### src/rtl/noc_params.sv
`default_nettype none
// ============================================================================
//  Module      : noc_params (package)
//  Description : Mesh-wide NoC parameters, flit types and small helpers shared
//                by the routers and the local injector.
//  Contents    : MESH_SIZE_X/Y, DEST_ADDR_SIZE_X/Y, VC_NUM, VC_SIZE,
//                FLIT_DATA_SIZE, flit_label_t, flit_t, len_width(),
//                head_data()
//  Revision    : 1.0 - initial release
// ============================================================================
package noc_params;

    localparam int MESH_SIZE_X      = 4;
    localparam int MESH_SIZE_Y      = 4;
    localparam int DEST_ADDR_SIZE_X = $clog2(MESH_SIZE_X);
    localparam int DEST_ADDR_SIZE_Y = $clog2(MESH_SIZE_Y);
    localparam int VC_NUM           = 2;
    localparam int VC_SIZE          = (VC_NUM > 1) ? $clog2(VC_NUM) : 1;
    localparam int FLIT_DATA_SIZE   = 16;

    typedef enum logic [1:0] {
        HEAD     = 2'b00,
        BODY     = 2'b01,
        TAIL     = 2'b10,
        HEADTAIL = 2'b11
    } flit_label_t;

    typedef struct packed {
        flit_label_t                 flit_label;
        logic [VC_SIZE-1:0]          vc_id;
        logic [FLIT_DATA_SIZE-1:0]   data;
    } flit_t;

    // Width of a packet-length field able to hold 0..max_pkt_len.
    function automatic int len_width(input int max_pkt_len);
        return $clog2(max_pkt_len + 1);
    endfunction

    // Head flit payload layout: x destination in the low bits, y above it.
    function automatic logic [FLIT_DATA_SIZE-1:0] head_data(
        input logic [DEST_ADDR_SIZE_X-1:0] x_dest,
        input logic [DEST_ADDR_SIZE_Y-1:0] y_dest
    );
        logic [FLIT_DATA_SIZE-1:0] d;
        d = '0;
        d[DEST_ADDR_SIZE_X-1:0]                                 = x_dest;
        d[DEST_ADDR_SIZE_X+DEST_ADDR_SIZE_Y-1:DEST_ADDR_SIZE_X] = y_dest;
        return d;
    endfunction

endpackage
`default_nettype wire

### src/rtl/injector_fifo.sv
`default_nettype none
// ============================================================================
//  Module      : injector_fifo
//  Description : Generic synchronous FIFO with full/empty flags, wrap-around
//                pointers and simultaneous push/pop (also when full). The
//                head entry is presented combinationally on rd_data.
//  Ports       : clk, rst (async active-low), push/push_data, pop,
//                rd_data, full, empty
//  Revision    : 1.0 - initial release
// ============================================================================
module injector_fifo #(
    parameter int DEPTH = 4,
    parameter int WIDTH = 8
) (
    input  logic             clk,
    input  logic             rst,
    input  logic             push,
    input  logic [WIDTH-1:0] push_data,
    input  logic             pop,
    output logic [WIDTH-1:0] rd_data,
    output logic             full,
    output logic             empty
);

    localparam int AW = $clog2(DEPTH);

    logic [WIDTH-1:0] mem [DEPTH];
    logic [AW-1:0]    wr_ptr;
    logic [AW-1:0]    rd_ptr;
    logic [AW:0]      count;

    // DEPTH is a power of two, so pointers wrap by natural overflow.
    always_ff @(posedge clk or negedge rst) begin
        if (!rst) begin
            wr_ptr <= '0;
            rd_ptr <= '0;
            count  <= '0;
        end else begin
            if (push) wr_ptr <= wr_ptr + 1'b1;
            if (pop)  rd_ptr <= rd_ptr + 1'b1;
            case ({push, pop})
                2'b10:   count <= count + 1'b1;
                2'b01:   count <= count - 1'b1;
                default: count <= count;
            endcase
        end
    end

    // Storage needs no reset; only entries between the pointers are read.
    always_ff @(posedge clk) begin
        if (push) mem[wr_ptr] <= push_data;
    end

    assign rd_data = mem[rd_ptr];
    assign full    = (count == (AW+1)'(DEPTH));
    assign empty   = (count == '0);

endmodule
`default_nettype wire

### src/rtl/local_injector.sv
`default_nettype none
// ============================================================================
//  Module      : local_injector
//  Description : Traffic source for a router LOCAL input. Queues packet
//                descriptors, allocates an idle downstream VC round-robin,
//                locks it for the packet and emits HEAD/BODY/TAIL or HEADTAIL
//                flits under per-VC on/off backpressure.
//  Ports       : clk, rst (async active-low)
//                pkt_valid_i/pkt_ready_o, pkt_x_dest_i, pkt_y_dest_i,
//                pkt_len_i         - descriptor input
//                pld_valid_i/pld_ready_o, pld_i - payload words
//                data_o, is_valid_o - flit output
//                is_on_off_i, is_allocatable_i - downstream VC status
//                err_o, sent_pkts_o - rejected-descriptor pulse, tail count
//  Revision    : 1.0 - initial release
// ============================================================================
module local_injector
    import noc_params::*;
#(
    parameter  int QUEUE_DEPTH = 4,
    parameter  int MAX_PKT_LEN = 8,
    parameter  int X_CURRENT   = MESH_SIZE_X / 2,
    parameter  int Y_CURRENT   = MESH_SIZE_Y / 2,
    localparam int LEN_W       = len_width(MAX_PKT_LEN)
) (
    input  logic                        clk,
    input  logic                        rst,
    input  logic                        pkt_valid_i,
    output logic                        pkt_ready_o,
    input  logic [DEST_ADDR_SIZE_X-1:0] pkt_x_dest_i,
    input  logic [DEST_ADDR_SIZE_Y-1:0] pkt_y_dest_i,
    input  logic [LEN_W-1:0]            pkt_len_i,
    input  logic                        pld_valid_i,
    output logic                        pld_ready_o,
    input  logic [FLIT_DATA_SIZE-1:0]   pld_i,
    output flit_t                       data_o,
    output logic                        is_valid_o,
    input  logic [VC_NUM-1:0]           is_on_off_i,
    input  logic [VC_NUM-1:0]           is_allocatable_i,
    output logic                        err_o,
    output logic [15:0]                 sent_pkts_o
);

    localparam logic [DEST_ADDR_SIZE_X-1:0] SRC_X   = DEST_ADDR_SIZE_X'(X_CURRENT);
    localparam logic [DEST_ADDR_SIZE_Y-1:0] SRC_Y   = DEST_ADDR_SIZE_Y'(Y_CURRENT);
    localparam logic [LEN_W-1:0]            LEN_MAX = LEN_W'(MAX_PKT_LEN);
    localparam logic [LEN_W-1:0]            LEN_ONE = LEN_W'(1);

    typedef struct packed {
        logic [DEST_ADDR_SIZE_X-1:0] x_dest;
        logic [DEST_ADDR_SIZE_Y-1:0] y_dest;
        logic [LEN_W-1:0]            len;
    } desc_t;

    typedef enum logic [0:0] {
        IDLE = 1'b0,
        SEND = 1'b1
    } state_t;

    state_t              state, state_n;
    desc_t               in_desc, head_desc;
    logic                fifo_full, fifo_empty;
    logic                push, pop, desc_bad;
    logic [VC_NUM-1:0]   reserved, reserved_n, eligible;
    logic [VC_SIZE-1:0]  rr_ptr, rr_ptr_n, lock_vc, lock_vc_n, pick_vc;
    logic                pick_found;
    logic [LEN_W-1:0]    remaining, remaining_n;
    flit_t               flit_q, flit_n;
    logic                valid_q, valid_n;
    logic                err_q;
    logic [15:0]         sent_q, sent_n;

    // ------------------------------------------------------------------
    // Descriptor intake
    // ------------------------------------------------------------------
    assign in_desc  = '{x_dest: pkt_x_dest_i, y_dest: pkt_y_dest_i, len: pkt_len_i};
    assign desc_bad = (pkt_len_i == '0) || (pkt_len_i > LEN_MAX) ||
                      ((pkt_x_dest_i == SRC_X) && (pkt_y_dest_i == SRC_Y));

    // A full FIFO can still accept when the head is popped this cycle.
    assign pkt_ready_o = rst & (~fifo_full | pop);
    assign push        = pkt_valid_i & pkt_ready_o & ~desc_bad;

    injector_fifo #(
        .DEPTH (QUEUE_DEPTH),
        .WIDTH ($bits(desc_t))
    ) u_fifo (
        .clk       (clk),
        .rst       (rst),
        .push      (push),
        .push_data (in_desc),
        .pop       (pop),
        .rd_data   (head_desc),
        .full      (fifo_full),
        .empty     (fifo_empty)
    );

    // ------------------------------------------------------------------
    // Round-robin VC pick, searching from rr_ptr (one past the last grant).
    // A VC is only pickable when it is idle downstream, not already handed
    // out by us, and currently switched on.
    // ------------------------------------------------------------------
    assign eligible = is_allocatable_i & ~reserved & is_on_off_i;

    always_comb begin
        int                 idx;
        logic [VC_SIZE-1:0] cand;
        pick_found = 1'b0;
        pick_vc    = '0;
        idx        = 0;
        cand       = '0;
        for (int i = 0; i < VC_NUM; i++) begin
            idx = int'(rr_ptr) + i;
            if (idx >= VC_NUM) idx = idx - VC_NUM;
            cand = VC_SIZE'(idx);
            if (!pick_found && eligible[cand]) begin
                pick_found = 1'b1;
                pick_vc    = cand;
            end
        end
    end

    // ------------------------------------------------------------------
    // FSM: next state and outputs
    // ------------------------------------------------------------------
    always_comb begin
        state_n     = state;
        flit_n      = '0;
        valid_n     = 1'b0;
        remaining_n = remaining;
        lock_vc_n   = lock_vc;
        rr_ptr_n    = rr_ptr;
        sent_n      = sent_q;
        pop         = 1'b0;
        pld_ready_o = 1'b0;
        // A reservation lasts until the router shows the VC as busy once.
        reserved_n  = reserved & is_allocatable_i;

        case (state)
            IDLE: begin
                if (!fifo_empty && pick_found) begin
                    pop                 = 1'b1;
                    valid_n             = 1'b1;
                    flit_n.vc_id        = pick_vc;
                    flit_n.data         = head_data(head_desc.x_dest, head_desc.y_dest);
                    reserved_n[pick_vc] = 1'b1;
                    lock_vc_n           = pick_vc;
                    rr_ptr_n            = (int'(pick_vc) == VC_NUM - 1) ? '0 : pick_vc + 1'b1;
                    remaining_n         = head_desc.len - 1'b1;
                    if (head_desc.len == LEN_ONE) begin
                        flit_n.flit_label = HEADTAIL;
                        sent_n            = sent_q + 16'd1;
                    end else begin
                        flit_n.flit_label = HEAD;
                        state_n           = SEND;
                    end
                end
            end
            SEND: begin
                if (is_on_off_i[lock_vc] && pld_valid_i) begin
                    pld_ready_o  = 1'b1;
                    valid_n      = 1'b1;
                    flit_n.vc_id = lock_vc;
                    flit_n.data  = pld_i;
                    remaining_n  = remaining - 1'b1;
                    if (remaining == LEN_ONE) begin
                        flit_n.flit_label = TAIL;
                        sent_n            = sent_q + 16'd1;
                        state_n           = IDLE;
                    end else begin
                        flit_n.flit_label = BODY;
                    end
                end
            end
            default: state_n = IDLE;
        endcase
    end

    // ------------------------------------------------------------------
    // State and output registers
    // ------------------------------------------------------------------
    always_ff @(posedge clk or negedge rst) begin
        if (!rst) begin
            state     <= IDLE;
            flit_q    <= '0;
            valid_q   <= 1'b0;
            remaining <= '0;
            lock_vc   <= '0;
            rr_ptr    <= '0;
            reserved  <= '0;
            sent_q    <= '0;
            err_q     <= 1'b0;
        end else begin
            state     <= state_n;
            flit_q    <= flit_n;
            valid_q   <= valid_n;
            remaining <= remaining_n;
            lock_vc   <= lock_vc_n;
            rr_ptr    <= rr_ptr_n;
            reserved  <= reserved_n;
            sent_q    <= sent_n;
            err_q     <= pkt_valid_i & pkt_ready_o & desc_bad;
        end
    end

    assign data_o      = flit_q;
    assign is_valid_o  = valid_q;
    assign err_o       = err_q;
    assign sent_pkts_o = sent_q;

endmodule
`default_nettype wire

### config.mk
export PLATFORM = ihp-sg13g2
export DESIGN_NAME = local_injector
export DESIGN_NICKNAME = d
export VERILOG_FILES = /design/src/rtl/noc_params.sv /design/src/rtl/injector_fifo.sv /design/src/rtl/local_injector.sv
export SDC_FILE = /design/constraint.sdc
export NUM_CORES = 1
export LEC_CHECK = 0
export BUFFER_PORTS_ARGS = -buffer_cell sg13g2_buf_2
export CAP_MARGIN = 20
export CORE_MARGIN = 22
export CORE_UTILIZATION = 55
export CTS_CLUSTER_DIAMETER = 100
export DETAILED_ROUTE_END_ITERATION = 16
export PLACE_DENSITY_LB_ADDON = 0.3
export SLEW_MARGIN = 25
export SYNTH_ARGS = -nofsm -noshare
export SYNTH_HDL_FRONTEND = slang
export SYNTH_HIERARCHICAL = 1
export SYNTH_SLANG_ARGS = --single-unit
### constraint.sdc
create_clock -name clk -period 2.3 [get_ports clk]
set_input_delay 0.115 -clock clk [delete_from_list [all_inputs] [get_ports clk]]
set_output_delay 0.115 -clock clk [all_outputs]
set_load 0.01 [all_outputs]
# After elaboration in Yosys (flattened, before gate mapping)
# Memory sizes are Yosys's and may differ from the RTL's.
# Cells that the tools add are included.
totals:
  ff_bits: 53
  mem_bits_rw: 32
  inputBits: 32
  out_inout_bits: 39
  elab_cells: 116
  n_memories: 1
mem_list:
  columns: ["memory", "words", "word_bits", "read_ports", "rd_ports_with_merged_regs", "wr", "line_no", "source"]
  rows:
  - ["u_fifo.mem", 4, 8, 1, 0, 1, "injector_fifo.sv:27", "logic [WIDTH-1:0] mem [DEPTH];"]
classes:
  n_addsub: 11
  order_cmp: 8
  eq_ne: 11
  muxes: 43
  bitwise: 13
  n_reduce_logical: 15
ops:
  columns: ["operator", "count"]
  rows:
  - ["$mux 16", 4]
  - ["$mux 19", 2]
  - ["$pmux 19 s2", 1]
  - ["$pmux 16 s2", 1]
  - ["$mux 1", 24]
  - ["$add 16x1->16 const B", 1]
  - ["$eq 4x1->1 const B", 2]
  - ["$lt 1x2->1 const B", 4]
  - ["$mux 2", 4]
  - ["$mux 4", 2]
  - ["$pmux 4 s2", 1]
  - ["$sub 4x1->4 const B", 2]
  - ["$and 2x2->2", 3]
  - ["$eq 2x2->1 const B", 3]
  - ["$pmux 3 s2", 1]
  - ["$logic_and 1x1->1", 5]
  - ["$add 2x1->2 const B", 2]
  - ["$and 1x1->1", 4]
  - ["$gt 4x4->1 const B", 1]
  - ["$logic_not 4->1", 1]
  - ["$ne 2x1->1 const B", 2]
  - ["$ne 2x2->1 const B", 2]
  - ["$pmux 1 s2", 2]
  - ["$reduce_and 2->1", 2]
  - ["20 further kinds", 25]

# Depth between registers and ports, before layout
depth:
  word_depth: 18
  ltp_mapped: 10
  depth_no_buf: 9

# By module
# Netlist, hierarchy kept.
modules_own_cells:
  columns: ["module", "instances", "cells_per_inst", "area_per_inst_um2", "seq_area_each_um2"]
  rows:
  - ["local_injector", 1, 185, 3657.6, 2253.5]
  - ["injector_fifo", 1, 107, 3108.0, 1910.6]

# Worst setup path before layout
# No wires, ideal clock.
synth_timing:
  path_type: "register to register"
  from: "reg u_fifo.count[0]"
  to: "mem u_fifo.mem[1][0]"
  setup_ns: 0.122
  arrival_ns: 1.558
  required_ns: 2.178
  path_slack_ns: 0.621
  stages_incl_launch_ff: 11
  path_buffers: 1
  period_less_slack_ns: 1.679
  path_cell_list: "dfrbpq_1 -> nor3_1 -> or2_1 -> a21o_1 -> buf_4 -> a21oi_1 -> nand2_1 -> nor2_1 -> nand2_1 -> nor2_2 -> mux2_1"
synth_between:
  elab_chain_cells: 11
  word_cells_on_any_way: 13
  classes_between: "eq/ne (1); mux (4); bitwise (5); reduce/logical (3)"
synth_lines:
  columns: ["item", "line_no", "source"]
  rows:
  - ["start, declared", "injector_fifo.sv:30", "logic [AW:0] count;"]
  - ["start signal, assigned", "injector_fifo.sv:42", "2'b10: count <= count + 1'b1;"]
  - ["start signal, assigned", "injector_fifo.sv:43", "2'b01: count <= count - 1'b1;"]
  - ["start signal, assigned", "injector_fifo.sv:44", "default: count <= count;"]
  - ["$logic_not 3->1", "injector_fifo.sv:56", "assign empty = (count == '0);"]
  - ["via fifo_empty", "local_injector.sv:62", "logic fifo_full, fifo_empty;"]
  - ["$logic_not 1->1", "local_injector.sv:141", "if (!fifo_empty && pick_found) begin"]
  - ["$logic_and 1x1->1", "local_injector.sv:141", null]
  - ["$mux 1", "local_injector.sv:141", null]
  - ["$mux 1", "local_injector.sv:139", "case (state)"]
  - ["$or 1x1->1", "local_injector.sv:81", "assign pkt_ready_o = rst & (~fifo_full | pop);"]
  - ["$and 1x1->1", "local_injector.sv:81", null]
  - ["via pkt_ready_o", "local_injector.sv:29", "output logic pkt_ready_o,"]
  - ["$and 1x1->1 (2 in series)", "local_injector.sv:82", "assign push = pkt_valid_i & pkt_ready_o & ~desc_bad;"]
  - ["via push", "local_injector.sv:63", "logic push, pop, desc_bad;"]
  - ["$mux 1", "injector_fifo.sv:51", "if (push) mem[wr_ptr] <= push_data;"]
  - ["$mux 1 (not written as such)", "injector_fifo.sv:51", null]
  - ["end, declared", "injector_fifo.sv:27", null]
# The timed path passes the listed nets, and every way through them passes these cells.

# Worst setup path in the final report
layout_timing:
  from: "reg u_fifo.count[0]"
  to: "mem u_fifo.mem[1][3]"
layout_between:
  elab_chain_cells: 11
  word_cells_on_any_way: 13
  classes_between: "eq/ne (1); mux (4); bitwise (5); reduce/logical (3)"
layout_lines:
  columns: ["item", "line_no"]
  rows:
  - ["$logic_not 3->1", "injector_fifo.sv:56"]
  - ["via fifo_empty", "local_injector.sv:62"]
  - ["$logic_not 1->1", "local_injector.sv:141"]
  - ["$logic_and 1x1->1", "local_injector.sv:141"]
  - ["$mux 1", "local_injector.sv:141"]
  - ["$mux 1", "local_injector.sv:139"]
  - ["$or 1x1->1", "local_injector.sv:81"]
  - ["$and 1x1->1", "local_injector.sv:81"]
  - ["$and 1x1->1 (2 in series)", "local_injector.sv:82"]
  - ["via push", "local_injector.sv:63"]
  - ["$mux 1", "injector_fifo.sv:51"]
  - ["$mux 1 (not written as such)", "injector_fifo.sv:51"]
# The timed path passes the listed nets, and every way through them passes these cells.

==> impl_metrics.toml <==
[outcome]
status = "complete, but fails checks"
violations = "max-fanout violations"

[synthesis]
ys_ff_latch = 85
ys_types = 33
yosysWarnings = 4
synth-seq-area-share_pct = 61.5
synthCells = 292
avgSynthCellArea_sq_um = 23.2
netlist_area_sq_um = 6770

[global_routing]
grt.total_usage_pct = 6.80
grt_pass1_vias = 2672
grt_pass1_wl_microns = 17800
overflow = 0
grt_max_degree = 17
antenna_found_initial = 0

[sta]
period_share_pct = 82.7
fin_skew_ns = 0.00463
setup_tns_ns = 0
holdWs_ns = 0.0500
tightestPinTransition_ns = 0.375
setup_violations = 0
min_period_ns = 1.90
maxSlewHeadroom_pct = 85.0
finalHoldViolCount = 0
clock.fmax_mhz = 526
rsz0062_at_grt = "false"
maxSlewViolCount = 0
fanout_violations = 1

[finish]
fin_area_sq_um = 8570
fin_nets = 480
layout.cells.non_filler = 457
areaGrowthSynthToFinish_pct = 26.6
drive_above_1_share_pct = 21.0
antennaDiodeCount = 0

[detailed_routing]
firstDrtPassIters = 4
drtIter0Drc = 92
routed_wl_microns = 11500
antenna_left = 0
dr_total_vias = 2508
viasPerCell = 5.49
wl_per_cell_microns = 25.2
drc = 0

[floorplanning]
dieWidth_microns = 155
nWellTaps = 0
design.die.area_sq_um = 24000
io_pins = 71
start_util_pct = 55.9
coreArea_sq_um = 12100
rows = 29
die_h_microns = 155

[worst_setup_path]
required_ns = 2.52
cp_common_cell = "nand2_1"
start_kind = "flip-flop"
path_max_fanout = 8
crit_arrival_ns = 2.12
path_class = "flip-flop to flip-flop"
crit_chain = "nor3_1, or2_1, a21o_1, a21oi_1, nand2_1, nor2_1, nand2_1, nor2_2, mux2_1"
end_kind = "flip-flop"
crit_slowest_cell = "nor2_1"
cpPeakStageDelay_ns = 0.27

[place]
dpl.hpwl_microns = 8730
placed_area_sq_um = 7660
gp_congestion = 0.505
dpl.cell_count = 401
io_buffers = 70

[clock_network]
cts-resized-gates = 0
cts_made_buffers = 17
clock_latency_ns = 0.34
cts_max_path_buffers = 2
cts_tree = "done"
cts-htree-levels = 4
clk_pin_slew_worst_paths_ns = 0.03
cts-root-buf = "buf_4"
numClockSinks = 85

[hold_path]
hold_path_class = "primary input to flip-flop"

[pwr]
p_leak_uw = 0.283
power_density_nw_per_um2 = 554
ir_drop_v = 0.00674

[flow_run]
cap_viol_max_count = 0
synth_stat cells:
| cell type | number | area [sq um] |
|---|---|---|
| a21o_1 | 5 | 63.5 |
| a21oi_1 | 3 | 27.2 |
| a221oi_1 | 2 | 29.0 |
| a22oi_1 | 7 | 75.9 |
| and2_1 | 15 | 136 |
| and4_1 | 1 | 14.5 |
| buf_1 | 5 | 36.3 |
| buf_2 | 2 | 18.1 |
| buf_4 | 3 | 43.5 |
| dfrbpq_1 | 85 | 4160 |
| inv_1 | 14 | 76.2 |
| inv_2 | 1 | 7.26 |
| inv_4 | 2 | 21.8 |
| mux2_1 | 34 | 617 |
| mux4_1 | 8 | 305 |
| nand2_1 | 12 | 87.1 |
| nand2_2 | 1 | 10.9 |
| nand2b_1 | 8 | 72.6 |
| nand3_1 | 7 | 63.5 |
| nand3b_1 | 4 | 50.8 |
| nand4_1 | 2 | 21.8 |
| nor2_1 | 10 | 72.6 |
| nor2_2 | 1 | 10.9 |
| nor2b_1 | 3 | 27.2 |
| nor3_1 | 14 | 127 |
| nor3_2 | 1 | 16.3 |
| nor4_1 | 3 | 32.7 |
| nor4_2 | 3 | 65.3 |
| o21ai_1 | 5 | 45.4 |
| or2_1 | 3 | 27.2 |
| tiehi | 1 | 7.26 |
| xnor2_1 | 18 | 261 |
| xor2_1 | 9 | 131 |
registers in the layout, summed over array words and instances (netlist names), 2 cells and up:
name / flops
u_fifo/count: 3
data_o: 19
reserved: 2
u_fifo/wr_ptr: 2
u_fifo/mem: 32
u_fifo/rd_ptr: 2
sent_pkts_o: 16
remaining: 4
through the flow:
step	power [uW]	setup slack, ns	utilization [%]
floorplan	3540	0.621	-
global placement	3790	0.503	63.3
detailed placement	3830	0.406	63.3
CTS	4780	0.392	70.5
global route	4940	0.239	70.8
finish	4750	0.399	70.8
cells by family (layout without fill, tap and decap cells):
| group | Yosys count | after routing | share of synthesized area (%) |
|---|---|---|---|
| multiplexers | 42 | 42 | 13.6 |
| XOR/XNOR | 27 | 27 | 5.79 |
| AND/OR/NAND/NOR | 88 | 88 | 12.4 |
| buffers and inverters | 27 | 161 | 3.00 |
| flip-flops | 85 | 85 | 61.5 |
| AO/OA/AOI/OAI | 22 | 22 | 3.56 |
| other | 1 | 32 | 0.107 |
metal layers:
metal	routed length (microns)	vias to the layer above	GRT usage, %
Metal5	0	-	0
Metal4	217	0	0
Metal3	4930	36	10.3
Metal2	6370	1094	17.8
Metal1	-	1378	-
where the power goes:
group	internal [uW]	total (uW)	switching (uW)
Sequential	2650	2870	225
Combinational	582	966	384
Clock	539	912	373
layout make-up:
class	instances	area, sq um
inverter	17	105
fill	529	3530
sequential	85	4160
clock buffer	17	392
timing repair buffer	116	1220
clock inverter	11	59.9
multi-input combinational	179	2390
tie	32	232
worst paths after layout:
path	to	from	depth (start not counted)	slack [ns]
max	u_fifo/mem[1][3]	u_fifo/count[0]	9	0.40
min	data_o[17]	pld_valid_i	3	0.05
max reg2reg	u_fifo/mem[1][3]	u_fifo/count[0]	9	0.40
min reg2reg	sent_pkts_o[15]	sent_pkts_o[15]	1	0.29
max in group asynchronous	sent_pkts_o[10]	rst	6	1.02
min in group asynchronous	data_o[7]	rst	2	0.35
repair_timing:
item / in CTS / in global routing
setup endpoints to repair: 0 / 0
endpoints found under the hold margin: 40 / 3
hold buffers: 26 / 2
setup buffers: 0 / 0
layout by cell type (no fill, tap or decap), types with 4 or more instances in the layout:
cell            n
nor3_1         14
and2_1         15
mux2_1         34
inv_1          25
mux4_1          8
buf_2          70
a22oi_1         7
buf_8          16
buf_1          18
o21ai_1         5
a21o_1          5
xnor2_1        18
dlygate4sd3_1  28
xor2_1          9
nand2_1        12
nor2_1         10
nand3b_1        4
tiehi          32
dfrbpq_1       85
nand2b_1        8
nand3_1         7
critical path: cells and delay by family, from the launching register on:
kind	cells	cell delay [ns]
compound gates	2	0.33
simple gates	6	0.99
flops	1	0.23
mux	1	0.23
(Power assumes the default switching activity.)
